### src/rtl/sys_cont_pkg.sv
// Shared state encoding and stack-frame layout for the interrupt push sequencer.
// Defining INT_PUSH_ERRCODE_EN adds a fourth slot for the error code.
package sys_cont_pkg;

  typedef enum logic [3:0] {
    IDLE,
    PUSH_FL,
    WAIT_FL,
    PUSH_CS,
    WAIT_CS,
    PUSH_EIP,
    WAIT_EIP,
`ifdef INT_PUSH_ERRCODE_EN
    PUSH_EC,
    WAIT_EC,
`endif
    DONE
  } push_state_e;

  localparam logic [31:0] OFS_FL  = 32'd4;
  localparam logic [31:0] OFS_CS  = 32'd8;
  localparam logic [31:0] OFS_EIP = 32'd12;
  localparam logic [31:0] OFS_EC  = 32'd16;

  localparam logic [3:0] FULL_WORD_SIZE = 4'hF;

`ifdef INT_PUSH_ERRCODE_EN
  localparam push_state_e LAST_WAIT = WAIT_EC;
  localparam logic [31:0] OFS_FINAL = OFS_EC;
`else
  localparam push_state_e LAST_WAIT = WAIT_EIP;
  localparam logic [31:0] OFS_FINAL = OFS_EIP;
`endif

  // Slot 0..3 maps to EFLAGS, CS, EIP, error code.
  function automatic logic [31:0] slot_ofs(input logic [1:0] slot);
    logic [31:0] ofs;
    case (slot)
      2'd0:    ofs = OFS_FL;
      2'd1:    ofs = OFS_CS;
      2'd2:    ofs = OFS_EIP;
      default: ofs = OFS_EC;
    endcase
    return ofs;
  endfunction

endpackage

### src/rtl/push_addr_gen.sv
// Stack address generation: slot address below the saved ESP and the
// final ESP written back once the frame is complete.
module push_addr_gen
  import sys_cont_pkg::*;
(
  input  logic [31:0] esp_i,
  input  logic [1:0]  slot_i,
  output logic [31:0] addr_o,
  output logic [31:0] final_esp_o
);

  // Plain 32-bit subtraction: the stack wraps silently.
  assign addr_o      = esp_i - slot_ofs(slot_i);
  assign final_esp_o = esp_i - OFS_FINAL;

endmodule

### src/rtl/int_push_seq.sv
// Interrupt frame push sequencer: writes EFLAGS, CS, EIP (and the error code
// when INT_PUSH_ERRCODE_EN is defined) below ESP, then reloads ESP.
module int_push_seq
  import sys_cont_pkg::*;
(
  input  logic        clk,
  input  logic        reset,
  input  logic        push_valid,
  output logic        push_ready,
  input  logic [31:0] push_eflags,
  input  logic [15:0] push_cs,
  input  logic [31:0] push_eip,
  input  logic [31:0] push_esp,
`ifdef INT_PUSH_ERRCODE_EN
  input  logic [31:0] push_errcode,
`endif
  output logic        mem_valid,
  input  logic        mem_ready,
  output logic [31:0] mem_address,
  output logic        mem_wr_en,
  output logic [31:0] mem_wr_data,
  output logic [3:0]  mem_wr_size,
  input  logic        mem_dp_valid,
  output logic        mem_dp_ready,
  output logic        reg_load_esp,
  output logic [31:0] reg_esp,
  output logic        push_done
);

  push_state_e state_q;
  logic [31:0] eflags_q;
  logic [15:0] cs_q;
  logic [31:0] eip_q;
  logic [31:0] esp_q;
`ifdef INT_PUSH_ERRCODE_EN
  logic [31:0] ec_q;
`endif
  logic [1:0]  slot_q;
  logic        mem_valid_q;
  logic [3:0]  mem_wr_size_q;
  logic        mem_dp_ready_q;
  logic        reg_load_esp_q;
  logic [31:0] reg_esp_q;
  logic        push_done_q;
  logic        push_ready_q;

  logic [31:0] slot_addr;
  logic [31:0] final_esp;
  logic [31:0] slot_data;

  push_addr_gen u_addr (
    .esp_i       (esp_q),
    .slot_i      (slot_q),
    .addr_o      (slot_addr),
    .final_esp_o (final_esp)
  );

  always_comb begin
    slot_data = '0;
    case (slot_q)
      2'd0:    slot_data = eflags_q;
      2'd1:    slot_data = {16'h0, cs_q};
      2'd2:    slot_data = eip_q;
`ifdef INT_PUSH_ERRCODE_EN
      default: slot_data = ec_q;
`else
      default: slot_data = '0;
`endif
    endcase
  end

  always_ff @(posedge clk) begin
    if (reset) begin
      state_q        <= IDLE;
      eflags_q       <= '0;
      cs_q           <= '0;
      eip_q          <= '0;
      esp_q          <= '0;
`ifdef INT_PUSH_ERRCODE_EN
      ec_q           <= '0;
`endif
      slot_q         <= '0;
      mem_valid_q    <= 1'b0;
      mem_wr_size_q  <= '0;
      mem_dp_ready_q <= 1'b0;
      reg_load_esp_q <= 1'b0;
      reg_esp_q      <= '0;
      push_done_q    <= 1'b0;
      push_ready_q   <= 1'b1;
    end else begin
      push_done_q    <= 1'b0;
      reg_load_esp_q <= 1'b0;
      unique case (state_q)
        IDLE: begin
          if (push_valid) begin
            eflags_q      <= push_eflags;
            cs_q          <= push_cs;
            eip_q         <= push_eip;
            esp_q         <= push_esp;
`ifdef INT_PUSH_ERRCODE_EN
            ec_q          <= push_errcode;
`endif
            slot_q        <= 2'd0;
            mem_valid_q   <= 1'b1;
            mem_wr_size_q <= FULL_WORD_SIZE;
            push_ready_q  <= 1'b0;
            state_q       <= PUSH_FL;
          end
        end
        PUSH_FL,
        PUSH_CS,
`ifdef INT_PUSH_ERRCODE_EN
        PUSH_EC,
`endif
        PUSH_EIP: begin
          // A completion in the same cycle is left for the WAIT state.
          if (mem_ready) begin
            mem_valid_q    <= 1'b0;
            mem_wr_size_q  <= '0;
            mem_dp_ready_q <= 1'b1;
            state_q        <= push_state_e'(state_q + 4'd1);
          end
        end
        WAIT_FL,
        WAIT_CS,
`ifdef INT_PUSH_ERRCODE_EN
        WAIT_EC,
`endif
        WAIT_EIP: begin
          if (mem_dp_valid) begin
            mem_dp_ready_q <= 1'b0;
            if (state_q == LAST_WAIT) begin
              push_done_q    <= 1'b1;
              reg_load_esp_q <= 1'b1;
              reg_esp_q      <= final_esp;
              state_q        <= DONE;
            end else begin
              slot_q        <= slot_q + 2'd1;
              mem_valid_q   <= 1'b1;
              mem_wr_size_q <= FULL_WORD_SIZE;
              state_q       <= push_state_e'(state_q + 4'd1);
            end
          end
        end
        DONE: begin
          push_ready_q <= 1'b1;
          state_q      <= IDLE;
        end
        default: begin
          push_ready_q <= 1'b1;
          state_q      <= IDLE;
        end
      endcase
    end
  end

  assign push_ready   = push_ready_q;
  assign mem_valid    = mem_valid_q;
  assign mem_wr_en    = mem_valid_q;
  assign mem_wr_size  = mem_wr_size_q;
  assign mem_address  = mem_valid_q ? slot_addr : '0;
  assign mem_wr_data  = mem_valid_q ? slot_data : '0;
  assign mem_dp_ready = mem_dp_ready_q;
  assign reg_load_esp = reg_load_esp_q;
  assign reg_esp      = reg_esp_q;
  assign push_done    = push_done_q;

endmodule

### config.mk
export PLATFORM = asap7
export DESIGN_NAME = int_push_seq
export DESIGN_NICKNAME = d
export VERILOG_FILES = /design/src/rtl/sys_cont_pkg.sv /design/src/rtl/push_addr_gen.sv /design/src/rtl/int_push_seq.sv
export SDC_FILE = /design/constraint.sdc
export NUM_CORES = 1
export LEC_CHECK = 0
export ABC_AREA = 1
export BUFFER_PORTS_ARGS = -buffer_cell BUFx2_ASAP7_75t_R
export CAP_MARGIN = 30
export CORE_MARGIN = 1.5
export CORE_UTILIZATION = 49
export CORNER = TC
export DETAILED_ROUTE_END_ITERATION = 8
export MAX_ROUTING_LAYER = M5
export PLACE_DENSITY_LB_ADDON = 0.05
export SLEW_MARGIN = 20
export SYNTH_ARGS = -nofsm -noshare
export SYNTH_HDL_FRONTEND = slang
export SYNTH_SLANG_ARGS = --single-unit
### constraint.sdc
# times in ps, capacitances in fF
create_clock -name clk -period 370 [get_ports clk]
set_clock_uncertainty 5 [all_clocks]
set_input_delay 18.5 -clock clk [delete_from_list [all_inputs] [get_ports clk]]
set_output_delay 18.5 -clock clk [all_outputs]
set_load 2 [all_outputs]
==> impl_results.md, run 1 <==
- Status: finished with violations
- Failing checks: negative setup slack
- Hold Path Stages: 5
- Post-layout minimum cycle time: around 420 ps
- Crit Reg-Reg Startpoint: state_q[0]
- Total congestion overflow: 0
- Number of distinct library cells after synthesis: 30
- Drt total wl: 3320 um
- Number of diodes added for antenna fixing: 0
- Dominant cells by area after synthesis: DFFHQNx1_ASAP7_75t_R 35%, OA211x2_ASAP7_75t_R 10%, NAND2x1_ASAP7_75t_R 10%
- Share of synthesized area occupied by flip-flops and latches: roughly 35%
- Cells traversed along the worst timing path: BUFx5, AND2x2, OAI21x1, AOI21x1, AOI211x1, BUFx6f, BUFx3, AO21x1, AOI21x1, BUFx2
- Delay-heaviest family, CP: buffers and inverters
- Worst min-delay path class: input pin to flop
- Netlist Area Pre-Place: 126 um2
- Count of clock tree sinks: between 150 and 200
- Buffering stage count on the worst path with inverters included: 4
- Peak Freq: around 2.4 GHz
- Net switching fraction of the power: a little under two fifths
- Worst Path Required: 347 ps
- Largest stage delay on the critical path: about 65 ps
- Cell total after placement: approximately 1300
- Worst min-delay path endpoint: eflags_q[3]
- Most numerous cell in the Yosys netlist: DFFHQNx1_ASAP7_75t_R
- Footprint of the multi-input gates: approximately 68 um2
- Overall via count from detail_route: ~11000
- Die H: between 15 and 20 um
- Cell Count, Final, Fillers Out: ~1700
- Maximum VDD drop: between 6 and 7 mV
- Worst Setup Start Kind: flop
- Final layout net count: around 1700
- Die outline width: around 19 um
- Max Fanout on Critical Path: 16
- Number of placement rows: 58
- Worst reg-to-reg path cell count: 6
- Proportion of power drawn by flip-flops and latches: 32.2%
- Clock power frac: 20.9%
- Total power draw: 2210 uW
- Proportion of register bits with asynchronous set or reset after synthesis: 0%
- Kind of end point of the critical path: primary output
- Transition time at the pin with the least slew margin: 198 ps
- Unrepaired setup endpoints after global routing: yes
- Wire length of the first global-routing pass: 5080 um
- Buffers on Ports: ~220
- Initial Utilization: 50.2%
- Most frequent cells after synthesis: 153 x DFFHQNx1_ASAP7_75t_R, 152 x INVx1_ASAP7_75t_R, 148 x NAND2x1_ASAP7_75t_R
- Critical path class: flop to primary output
- Internal power summed over all cells: approximately 1400 uW
- Crit path arrival time: between 300 and 400 ps
- Pin count of the biggest net entering global routing: 80
- Number of clock buffers inserted by TritonCTS: 17
- Fraction of post-synthesis cell area in the top cell type by area: between 30% and 40%
- Hold wc startpoint: push_eflags[3]
- Top-level port count: 223
- Root buf cell: BUFx4_ASAP7_75t_R
- Via count of the first global-routing pass: about 10000
- Static power due to leakage: roughly 0.17 uW
- Clock-pin slew of the registers on the worst-case setup and hold paths: around 21 ps
- Mapped Avg Cell Area: ~0.12 um2
- Number of iterations in the first detailed-routing pass: 4
- Synth Flop Type: DFFHQNx1_ASAP7_75t_R
- Clock Path Buffers: 2
- TritonCTS clock tree: built
- Worst Slack Setup Final: -53.2 ps
- Most used cell along the critical path: AOI21x1_ASAP7_75t_R
- Slew Limit Fails: 0
- Flip-flop and latch count after synthesis: 153
- GRT Overall Usage: between 10% and 20%
- Areal power density over the cells: between 10000 and 15000 mW/mm2
- DRC errors left: 0
- Fill cell total of the finished layout: 1392
- Die Area: roughly 360 um2
- Number of instances in the synthesized netlist: 1034
- H-tree depth reported by CTS: 4
- Worst reg2reg path endpoint: eip_q[16]
- Area of the core region: between 200 and 300 um2
- Area taken by flip-flops and latches: 44.7 um2
- Later-pin clock latency in the skew report: 85 ps
- Final antenna-violating net count: 0
- Via-to-Cell Ratio: 6.48
- Slew Limit Headroom: a little under two fifths
- Final number of hold-violating endpoints: 0
- Number of max-cap violations: 0
- Routability cong.: around 0.66
- Placed cell area: between 100 and 150 um2
- Area growth from synthesis to layout: 40.7%
- Post-detailed-route wirelength per cell: a little under 2 um
- Placed wire-length estimate after detailed placement: between 2000 and 2500 um
- Share of cells above drive strength 1: 54.9%
- Net count of the mapped netlist: ~1200
- CP max stage cell: DFFHQNx1_ASAP7_75t_R
- Psw: approximately 850 uW
- Synthesis Warnings: 1
- Power share of the combinational group: a little under half
- Final setup violation count: 43
- Final Cycle Share: 114%
- Drt first-iter violations: 234
- Final cell area excluding filler cells: 177 um2
- Flop2flop setup slack: 36 ps
- Leading area contributor after synthesis: DFFHQNx1_ASAP7_75t_R
power groups by stage:
stage                     registers, uW  logic [uW]  clock network (uW)
after global routing                715        1080                 481
after floorplan                     709         731                   0
final                               710        1040                 462
after CTS                           710         996                 465
after detailed placement            727         864                   0
after global placement              727         863                   0
layout make-up:
type / count / share of cell area (%)
clock buffer: 18 / 2.02
clock inverter: 14 / 1.47
inverter: 152 / 3.81
multi-input combinational: 643 / 38.7
sequential: 153 / 25.2
tap: 116 / 1.91
timing repair buffer: 620 / 26.9
stage by stage:
step,hold slack (ps),utilization [%],setup WS [ps],TNS [ps]
2_1_floorplan,32.9,-,64.4,0
3_3_place_gp,47.8,56.9,14.5,0
3_5_place_dp,48.8,56.9,12.6,0
4_1_cts,-41.6,68.4,-54.0,-1426
5_1_grt,2.86,70.7,-72.5,-2160
6_report,6.99,70.7,-53.2,-1272
per-layer routing:
layer | GRT usage (%) | wire length (um) | vias up | share of wire, %
M3 | 21.5 | 1600 | 624 | 48
M2 | 23.7 | 1260 | 5835 | 38
M1 | - | - | 4520 | -
M6 | - | 0 | 0 | 0
M7 | - | 0 | - | 0
M4 | 3.81 | 311 | 134 | 9.4
M5 | 3.41 | 146 | 0 | 4.4
worst register-to-register path, stage delays in order, from the launching register on:
cell and delay, ps:
DFFHQNx1_ASAP7_75t_R 75, AND3x1_ASAP7_75t_R 45, NAND2x1_ASAP7_75t_R 21, BUFx6f_ASAP7_75t_R 37
NAND2x1_ASAP7_75t_R 85, OA211x2_ASAP7_75t_R 33, BUFx2_ASAP7_75t_R 20
sequential cells by signal, indices dropped and copies added (netlist names):
signal,count
reg_esp,32
cs_q,16
push_done,1
mem_dp_ready,1
eflags_q,32
esp_q,32
mem_wr_size,1
state_q,3
slot_q,2
push_ready,1
eip_q,32
logic make-up (layout without fill, tap and decap cells):
kind of cell	after synthesis	after routing	share of synthesized area, %
buffers and inverters	240	804	10.5
AOI/OAI and AO/OA	297	297	27.0
xor gates and xnor gates	20	20	2.56
and+or+nand+nor	323	325	24.2
DFF	153	153	35.5
adders and majority gates	1	1	0.162
repair_timing:
item / CTS / global route
setup buffers: 15 / 2
hold buffers: 276 / 68
endpoints found under the setup margin: 59 / 61
resized for setup: 26 / 13
endpoints found under the hold margin: 133 / 41
cloned: 0 / 2
pin swaps: 21 / 15
placed cells by master, fill, tap and decap left out, types with 24 or more instances in the layout:
cell / netlist / routed
NOR2x1_ASAP7_75t_R: 47 / 46
INVx1_ASAP7_75t_R: 152 / 147
BUFx3_ASAP7_75t_R: 0 / 47
AND3x1_ASAP7_75t_R: 24 / 24
AND2x2_ASAP7_75t_R: 36 / 36
NAND2x1_ASAP7_75t_R: 148 / 147
OR3x1_ASAP7_75t_R: 25 / 25
BUFx2_ASAP7_75t_R: 86 / 550
OA21x2_ASAP7_75t_R: 38 / 38
AOI21x1_ASAP7_75t_R: 50 / 50
OA211x2_ASAP7_75t_R: 112 / 112
DFFHQNx1_ASAP7_75t_R: 153 / 150
AO21x1_ASAP7_75t_R: 40 / 40
worst max-delay path by stage:
| stage | startpoint | to | cells after the start | slack [ps] |
|---|---|---|---|---|
| 6_report | slot_q[1] | mem_address[9] | 10 | -53 |
| 5_1_grt | slot_q[1] | mem_address[9] | 10 | -72 |
| 4_1_cts | slot_q[0] | mem_address[27] | 9 | -54 |
| 3_5_place_dp | slot_q[0] | mem_address[17] | 7 | 13 |
| 3_3_place_gp | slot_q[0] | mem_address[17] | 7 | 14 |
| 2_1_floorplan | slot_q[1] | mem_address[17] | 7 | 64 |
No activity file was read; power rests on OpenSTA's default activity.
==> inputs of run 2 (changes only) <==
==> constraint.sdc (replaced) <==
# times in ps, capacitances in fF
create_clock -name clk -period 372 [get_ports clk]
set_clock_uncertainty 5 [all_clocks]
set_input_delay 18.6 -clock clk [delete_from_list [all_inputs] [get_ports clk]]
set_output_delay 18.6 -clock clk [all_outputs]
set_load 2 [all_outputs]
==> run 2 against run 1 <==
  * The run still ends with negative setup slack unresolved
  * Register-to-register slack worse by 24 ps
  * Combinational power hardly changed
  * Largest cell class unchanged
  * Sequential power hardly changed
  * Critical path depth did not move
  * Cell count up 0.52%
  * Power is 3.2% higher
  * Hold slack worse by 1.3 ps
  * Clock-buffer cell count increased by 4
  * Critical path type unchanged
==> impl_results.md, run 2 (synthesized netlist as in run 1, its figures left out) <==
- DRC errors left: 0
- Critical path class: flop to primary output
- Max Fanout on Critical Path: 5
- Largest stage delay on the critical path: between 70 and 80 ps
- Post-layout minimum cycle time: 414 ps
- Static power due to leakage: roughly 0.17 uW
- Clock-pin slew of the registers on the worst-case setup and hold paths: around 17 ps
- Number of placement rows: 58
- Share of cells above drive strength 1: 55.7%
- Via count of the first global-routing pass: between 10000 and 15000
- Drt total wl: between 3000 and 4000 um
- M4 usage in global routing: 3.22%
- Highest-count cells in the layout ignoring fill and taps: 523 x BUFx2_ASAP7_75t_R, 150 x DFFHQNx1_ASAP7_75t_R, 145 x INVx1_ASAP7_75t_R
- Worst Slack Setup Final: -42.4 ps
- Buffering stage count on the worst path with inverters included: 2
- Highest-utilization routing layer at the global route stage: M2
- Top-level port count: ~220
- GRT Overall Usage: 14.1%
- Areal power density over the cells: 12600 mW/mm2
- Initial Utilization: about half
- Net switching fraction of the power: 37.2%
- Worst Path Required: ~350 ps
- Number of clock buffers inserted by TritonCTS: 17
- Area growth from synthesis to layout: 43.3%
- Count of clock tree sinks: ~150
- Die Area: between 300 and 400 um2
- Routability cong.: between 0.6 and 0.7
- Final setup violation count: 27
- Most common cell after layout, fill and taps aside: BUFx2_ASAP7_75t_R
- Drt first-iter violations: about 180
- Power share of the combinational group: 46.8%
- Final worst hold slack: between 5 and 6 ps
- Pin count of the biggest net entering global routing: 80
- M2 track demand over resource in global routing: about 24%
- Wire length of the first global-routing pass: 5120 um
- Fill cell total of the finished layout: between 1000 and 1500
- Final layout net count: 1714
- Area of the core region: ~250 um2
- Post-detailed-route wirelength per cell: slightly below 2 um
- Slew Limit Fails: 0
- Kind of end point of the critical path: primary output
- Die outline width: approximately 19 um
- GR M3 Demand/Resource: 21.7%
- Total congestion overflow: 0
- TritonCTS clock tree: built
- Cells traversed along the worst timing path: BUFx6f, NOR2x2, NAND2x2, NAND2x1, AOI21x1, NAND3x1, NOR2x1, NAND3x1, AOI21x1, BUFx3
- Failing checks: negative setup slack
- Worst Setup Start Kind: flop
- Root buf cell: BUFx4_ASAP7_75t_R
- Utilization of the core after routing: between 70% and 80%
- Overall via count from detail_route: between 10000 and 15000
- Clock Path Buffers: 2
- Number of max-cap violations: 0
- Crit path arrival time: about 390 ps
- Psw: 848 uW
- Number of diodes added for antenna fixing: 0
- Worst min-delay path class: input pin to flop
- CP max stage cell: DFFHQNx2_ASAP7_75t_R
- Slew Limit Headroom: 39.9%
- Final Cycle Share: 111%
- Unrepaired setup endpoints after global routing: yes
- Final antenna-violating net count: 0
- Die H: between 15 and 20 um
- Later-pin clock latency in the skew report: between 80 and 90 ps
- Internal power summed over all cells: roughly 1400 uW
- Transition time at the pin with the least slew margin: just under 200 ps
- Maximum VDD drop: a little over 5 mV
- Flop2flop setup slack: roughly 12 ps
- Via-to-Cell Ratio: 6.55
- Delay-heaviest family, CP: simple AND/OR/NAND/NOR gates
- Proportion of power drawn by flip-flops and latches: 31.1%
- Number of iterations in the first detailed-routing pass: 4
- H-tree depth reported by CTS: 4
- Status: finished with violations
- Clock power frac: between 20 and 25%
- Buffers on Ports: between 200 and 250
- Final number of hold-violating endpoints: 0
- Placed wire-length estimate after detailed placement: approximately 2300 um
- Peak Freq: between 2 and 2.5 GHz
## run 2: changes by cell type in the layout (fill, tap and decap cells not counted), moves of 3 or more
| cell | previous run | this run |
|---|---|---|
| NOR2x1_ASAP7_75t_R | 46 | 43 |
| NOR2x2_ASAP7_75t_R | 6 | 11 |
| NAND2x2_ASAP7_75t_R | 2 | 5 |
| BUFx2_ASAP7_75t_R | 550 | 523 |
| NAND2x1_ASAP7_75t_R | 147 | 144 |
| BUFx4f_ASAP7_75t_R | 1 | 4 |
| AND2x2_ASAP7_75t_R | 36 | 33 |
| BUFx3_ASAP7_75t_R | 47 | 78 |
| BUFx24_ASAP7_75t_R | 0 | 3 |
| AND2x4_ASAP7_75t_R | 1 | 4 |
## run 2: per-layer routing
layer / wire (um) / up-vias
M1: - / 4539
M2: 1280 / 5982
M3: 1680 / 647
M4: 306 / 128
M5: 166 / 0
M6: 0 / 0
M7: 0 / -
## run 2: final timing paths
kind	startpoint	endpoint	cells past startpoint
hold reg to reg	reg_esp[0]	reg_esp[0]	1
hold / removal	mem_dp_valid	mem_wr_size[2]	5
setup / recovery	slot_q[0]	mem_address[27]	10
setup reg to reg	state_q[0]	eflags_q[16]	6
## run 2: power groups by stage
stage	Clock [uW]	Sequential, uW	Combinational (uW)
floorplan	0	706	727
global placement	0	723	861
detailed placement	0	723	862
CTS	506	707	1010
global route	521	712	1110
finish	505	707	1070
## run 2: timing repair
action,CTS,global route
pin swaps,34,17
setup endpoints to repair,59,49
endpoints found under the hold margin,133,41
cloned,1,3
hold buffers,276,67
setup buffers,17,9
gates resized for setup,57,43
## run 2: final cells by class
cell class / instances / area [um2] / area share [%]
Clock buffer: 22 / 4.68 / 2.60
Clock inverter: 10 / 1.76 / 0.980
Inverter: 152 / 6.90 / 3.83
Multi-Input combinational cell: 645 / 69.5 / 38.6
Sequential cell: 153 / 44.7 / 24.8
Tap cell: 116 / 3.38 / 1.88
Timing Repair Buffer: 627 / 49.2 / 27.3
## run 2: worst reg2reg max path, stage by stage, from the launching register on
cell                  delay, ps
DFFHQNx1_ASAP7_75t_R         75
AND3x1_ASAP7_75t_R           45
NAND2x1_ASAP7_75t_R          39
BUFx24_ASAP7_75t_R           47
NAND2x1_ASAP7_75t_R          83
OA211x2_ASAP7_75t_R          35
BUFx2_ASAP7_75t_R            20
## run 2: metrics by stage
step	instances	cell area [um2]	power (uW)	TNS [ps]	worst slack [ps]
floorplan	1034	126	1430	0	66.3
global placement	1320	143	1580	0	16.3
detailed placement	1320	143	1590	0	12.2
CTS	1646	173	2220	-864	-39.9
global route	1725	180	2340	-1248	-57.0
finish	1725	180	2280	-827	-42.4
==> inputs of run 3 (changes only) <==
--- a/config.mk
+++ b/config.mk
@@ -14,6 +14,7 @@
 export DETAILED_ROUTE_END_ITERATION = 8
 export MAX_ROUTING_LAYER = M5
 export PLACE_DENSITY_LB_ADDON = 0.05
+export SETUP_SLACK_MARGIN = 40.0
 export SLEW_MARGIN = 20
 export SYNTH_ARGS = -nofsm -noshare
 export SYNTH_HDL_FRONTEND = slang
==> constraint.sdc (replaced) <==
# times in ps, capacitances in fF
create_clock -name clk -period 492 [get_ports clk]
set_clock_uncertainty 5 [all_clocks]
set_input_delay 24.6 -clock clk [delete_from_list [all_inputs] [get_ports clk]]
set_output_delay 24.6 -clock clk [all_outputs]
set_load 2 [all_outputs]
==> run 3 against run 2 <==
  * The run now ends clean
  * Register-to-register slack improved by 150 ps
  * Hold slack got worse by 2.9 ps
  * Design area decreased by 4.5%
  * Largest cell class unchanged
  * Die area did not move
  * Via count is 3.5% lower
  * Non-clock buffer count down 52
  * Combinational power shrank 34%
  * Global-route usage fell by 0.48 points
  * Critical endpoint is now mem_address[23]
  * Critical path depth is 2 lower
==> impl_results.md, run 3 (synthesized netlist as in run 1, its figures left out) <==
- Final Cycle Share: about nine tenths
- DRC errors left: 0
- Peak Freq: between 2 and 2.5 GHz
- Status: finished, final reports clean
- Buffering stage count on the worst path with inverters included: 2
- Buffers on Ports: around 220
- Drt first-iter violations: between 200 and 250
- Final setup violation count: 0
- Wire length of the first global-routing pass: 4960 um
- Die H: between 15 and 20 um
- Fill cell total of the finished layout: between 1000 and 1500
- Slew Limit Fails: 0
- Worst Setup Start Kind: flop
- Crit path arrival time: about 400 ps
- Unrepaired setup endpoints after global routing: yes
- Area of the core region: about 250 um2
- Share of cells above drive strength 1: about 53%
- Critical path class: flop to primary output
- H-tree depth reported by CTS: 4
- Largest stage delay on the critical path: around 94 ps
- GRT Overall Usage: between 10 and 15%
- Total congestion overflow: 0
- Number of max-cap violations: 0
- Later-pin clock latency in the skew report: roughly 86 ps
- Static power due to leakage: about 0.16 uW
- Final antenna-violating net count: 0
- Transition time at the pin with the least slew margin: roughly 170 ps
- Number of placement rows: 58
- Overall via count from detail_route: roughly 11000
- Die outline width: between 15 and 20 um
- Via-to-Cell Ratio: approximately 6.5
- Areal power density over the cells: between 9000 and 10000 mW/mm2
- Worst Path Required: between 400 and 500 ps
- Final layout net count: roughly 1700
- TritonCTS clock tree: built
- CP max stage cell: DFFHQNx1_ASAP7_75t_R
- Clock-pin slew of the registers on the worst-case setup and hold paths: 18 ps
- Kind of end point of the critical path: primary output
- Count of clock tree sinks: 153
- Drt total wl: 3240 um
- Root buf cell: BUFx4_ASAP7_75t_R
- Area growth from synthesis to layout: 36.8%
- Number of diodes added for antenna fixing: 0
- Pin count of the biggest net entering global routing: 88
- Worst Slack Setup Final: 51.4 ps
- Via count of the first global-routing pass: between 9000 and 10000
- Post-layout minimum cycle time: about 440 ps
- Final worst hold slack: approximately 2.8 ps
- Max Fanout on Critical Path: 8
- Placed wire-length estimate after detailed placement: between 2000 and 2500 um
- Clock Path Buffers: 2
- DP Worst Slack: around 110 ps
- Slew Limit Headroom: a little under half
- Initial Utilization: approximately half
- Number of clock buffers inserted by TritonCTS: 17
- Highest-count cells in the layout ignoring fill and taps: 562 x BUFx2_ASAP7_75t_R, 150 x DFFHQNx1_ASAP7_75t_R, 149 x INVx1_ASAP7_75t_R
- Routability cong.: 0.645
- Setup total negative slack: 0 ps
- Maximum VDD drop: 3.52 mV
- Most common cell after layout, fill and taps aside: BUFx2_ASAP7_75t_R
- Post-detailed-route wirelength per cell: ~1.9 um
- Final number of hold-violating endpoints: 0
- Top-level port count: 223
- Total power draw: 1670 uW
- Worst min-delay path class: input pin to flop
- Cells traversed along the worst timing path: INVx1, XOR2x2, NOR2x2, NOR2x2, NAND2x2, OR3x1, AOI21x1, BUFx2
- Number of iterations in the first detailed-routing pass: 4
- Die Area: between 300 and 400 um2
- Delay-heaviest family, CP: simple AND/OR/NAND/NOR gates
- Most used cell along the critical path: NOR2x2_ASAP7_75t_R
## run 3: cell count changes in the layout (fill, tap and decap cells not counted), sizes merged
cell	previous run	this run
BUF	649	600
NOR2	54	50
INV	159	157
CKINVDC	3	2
## run 3: final cells by class
class                           count  area [um2]  share of cell area, %
Clock buffer                       25        5.54                   3.22
Clock inverter                      7        1.17                  0.678
Inverter                          152        6.71                   3.90
Multi-Input combinational cell    641        67.9                   39.5
Sequential cell                   153        44.7                   26.0
Tap cell                          116        3.38                   1.97
Timing Repair Buffer              575        42.6                   24.8
## run 3: power by group
group	internal, uW	total, uW	switching, uW	leakage, uW
logic	337	708	370	0.114
clock network	246	408	162	0.00932
registers	478	553	74.9	0.0345
total	1060	1670	607	0.158
## run 3: worst reg2reg max path, stage by stage, from the launching register on
cell and delay, ps:
DFFHQNx1_ASAP7_75t_R 75, AND3x1_ASAP7_75t_R 44, NAND2x1_ASAP7_75t_R 29, BUFx6f_ASAP7_75t_R 45, NAND2x1_ASAP7_75t_R 63, OA211x2_ASAP7_75t_R 31, BUFx2_ASAP7_75t_R 19
## run 3: through the flow
stage	instances	util, %	cell area, um2
global route	1669	68.7	172
CTS	1596	66.5	166
global placement	1295	55.9	140
floorplan	1034	-	126
finish	1669	68.7	172
detailed placement	1295	55.9	140
## run 3: layer usage
layer / part of all wire (%) / GRT usage, % / routed length, um
M6: 0 / - / 0
M5: 4.7 / 3.58 / 152
M2: 40 / 23.7 / 1290
M3: 47 / 20.7 / 1540
M7: 0 / - / 0
M4: 8.1 / 3.15 / 263
## run 3: worst paths after layout
check | startpoint | end | slack, ps | depth (start not counted)
setup / recovery | esp_q[3] | mem_address[23] | 51 | 8
hold / removal | push_valid | state_q[2] | 3 | 6
setup reg to reg | state_q[0] | cs_q[4] | 165 | 6
hold reg to reg | reg_esp[0] | reg_esp[0] | 48 | 1
## run 3: timing repair
| action | 4_1_cts | 5_1_grt |
|---|---|---|
| gates resized for setup | 4 | 5 |
| pin swaps | 1 | 6 |
| endpoints found under the setup margin | 38 | 19 |
| setup buffers | 2 | 3 |
| hold buffers | 267 | 70 |
| hold endpoints to repair | 129 | 35 |
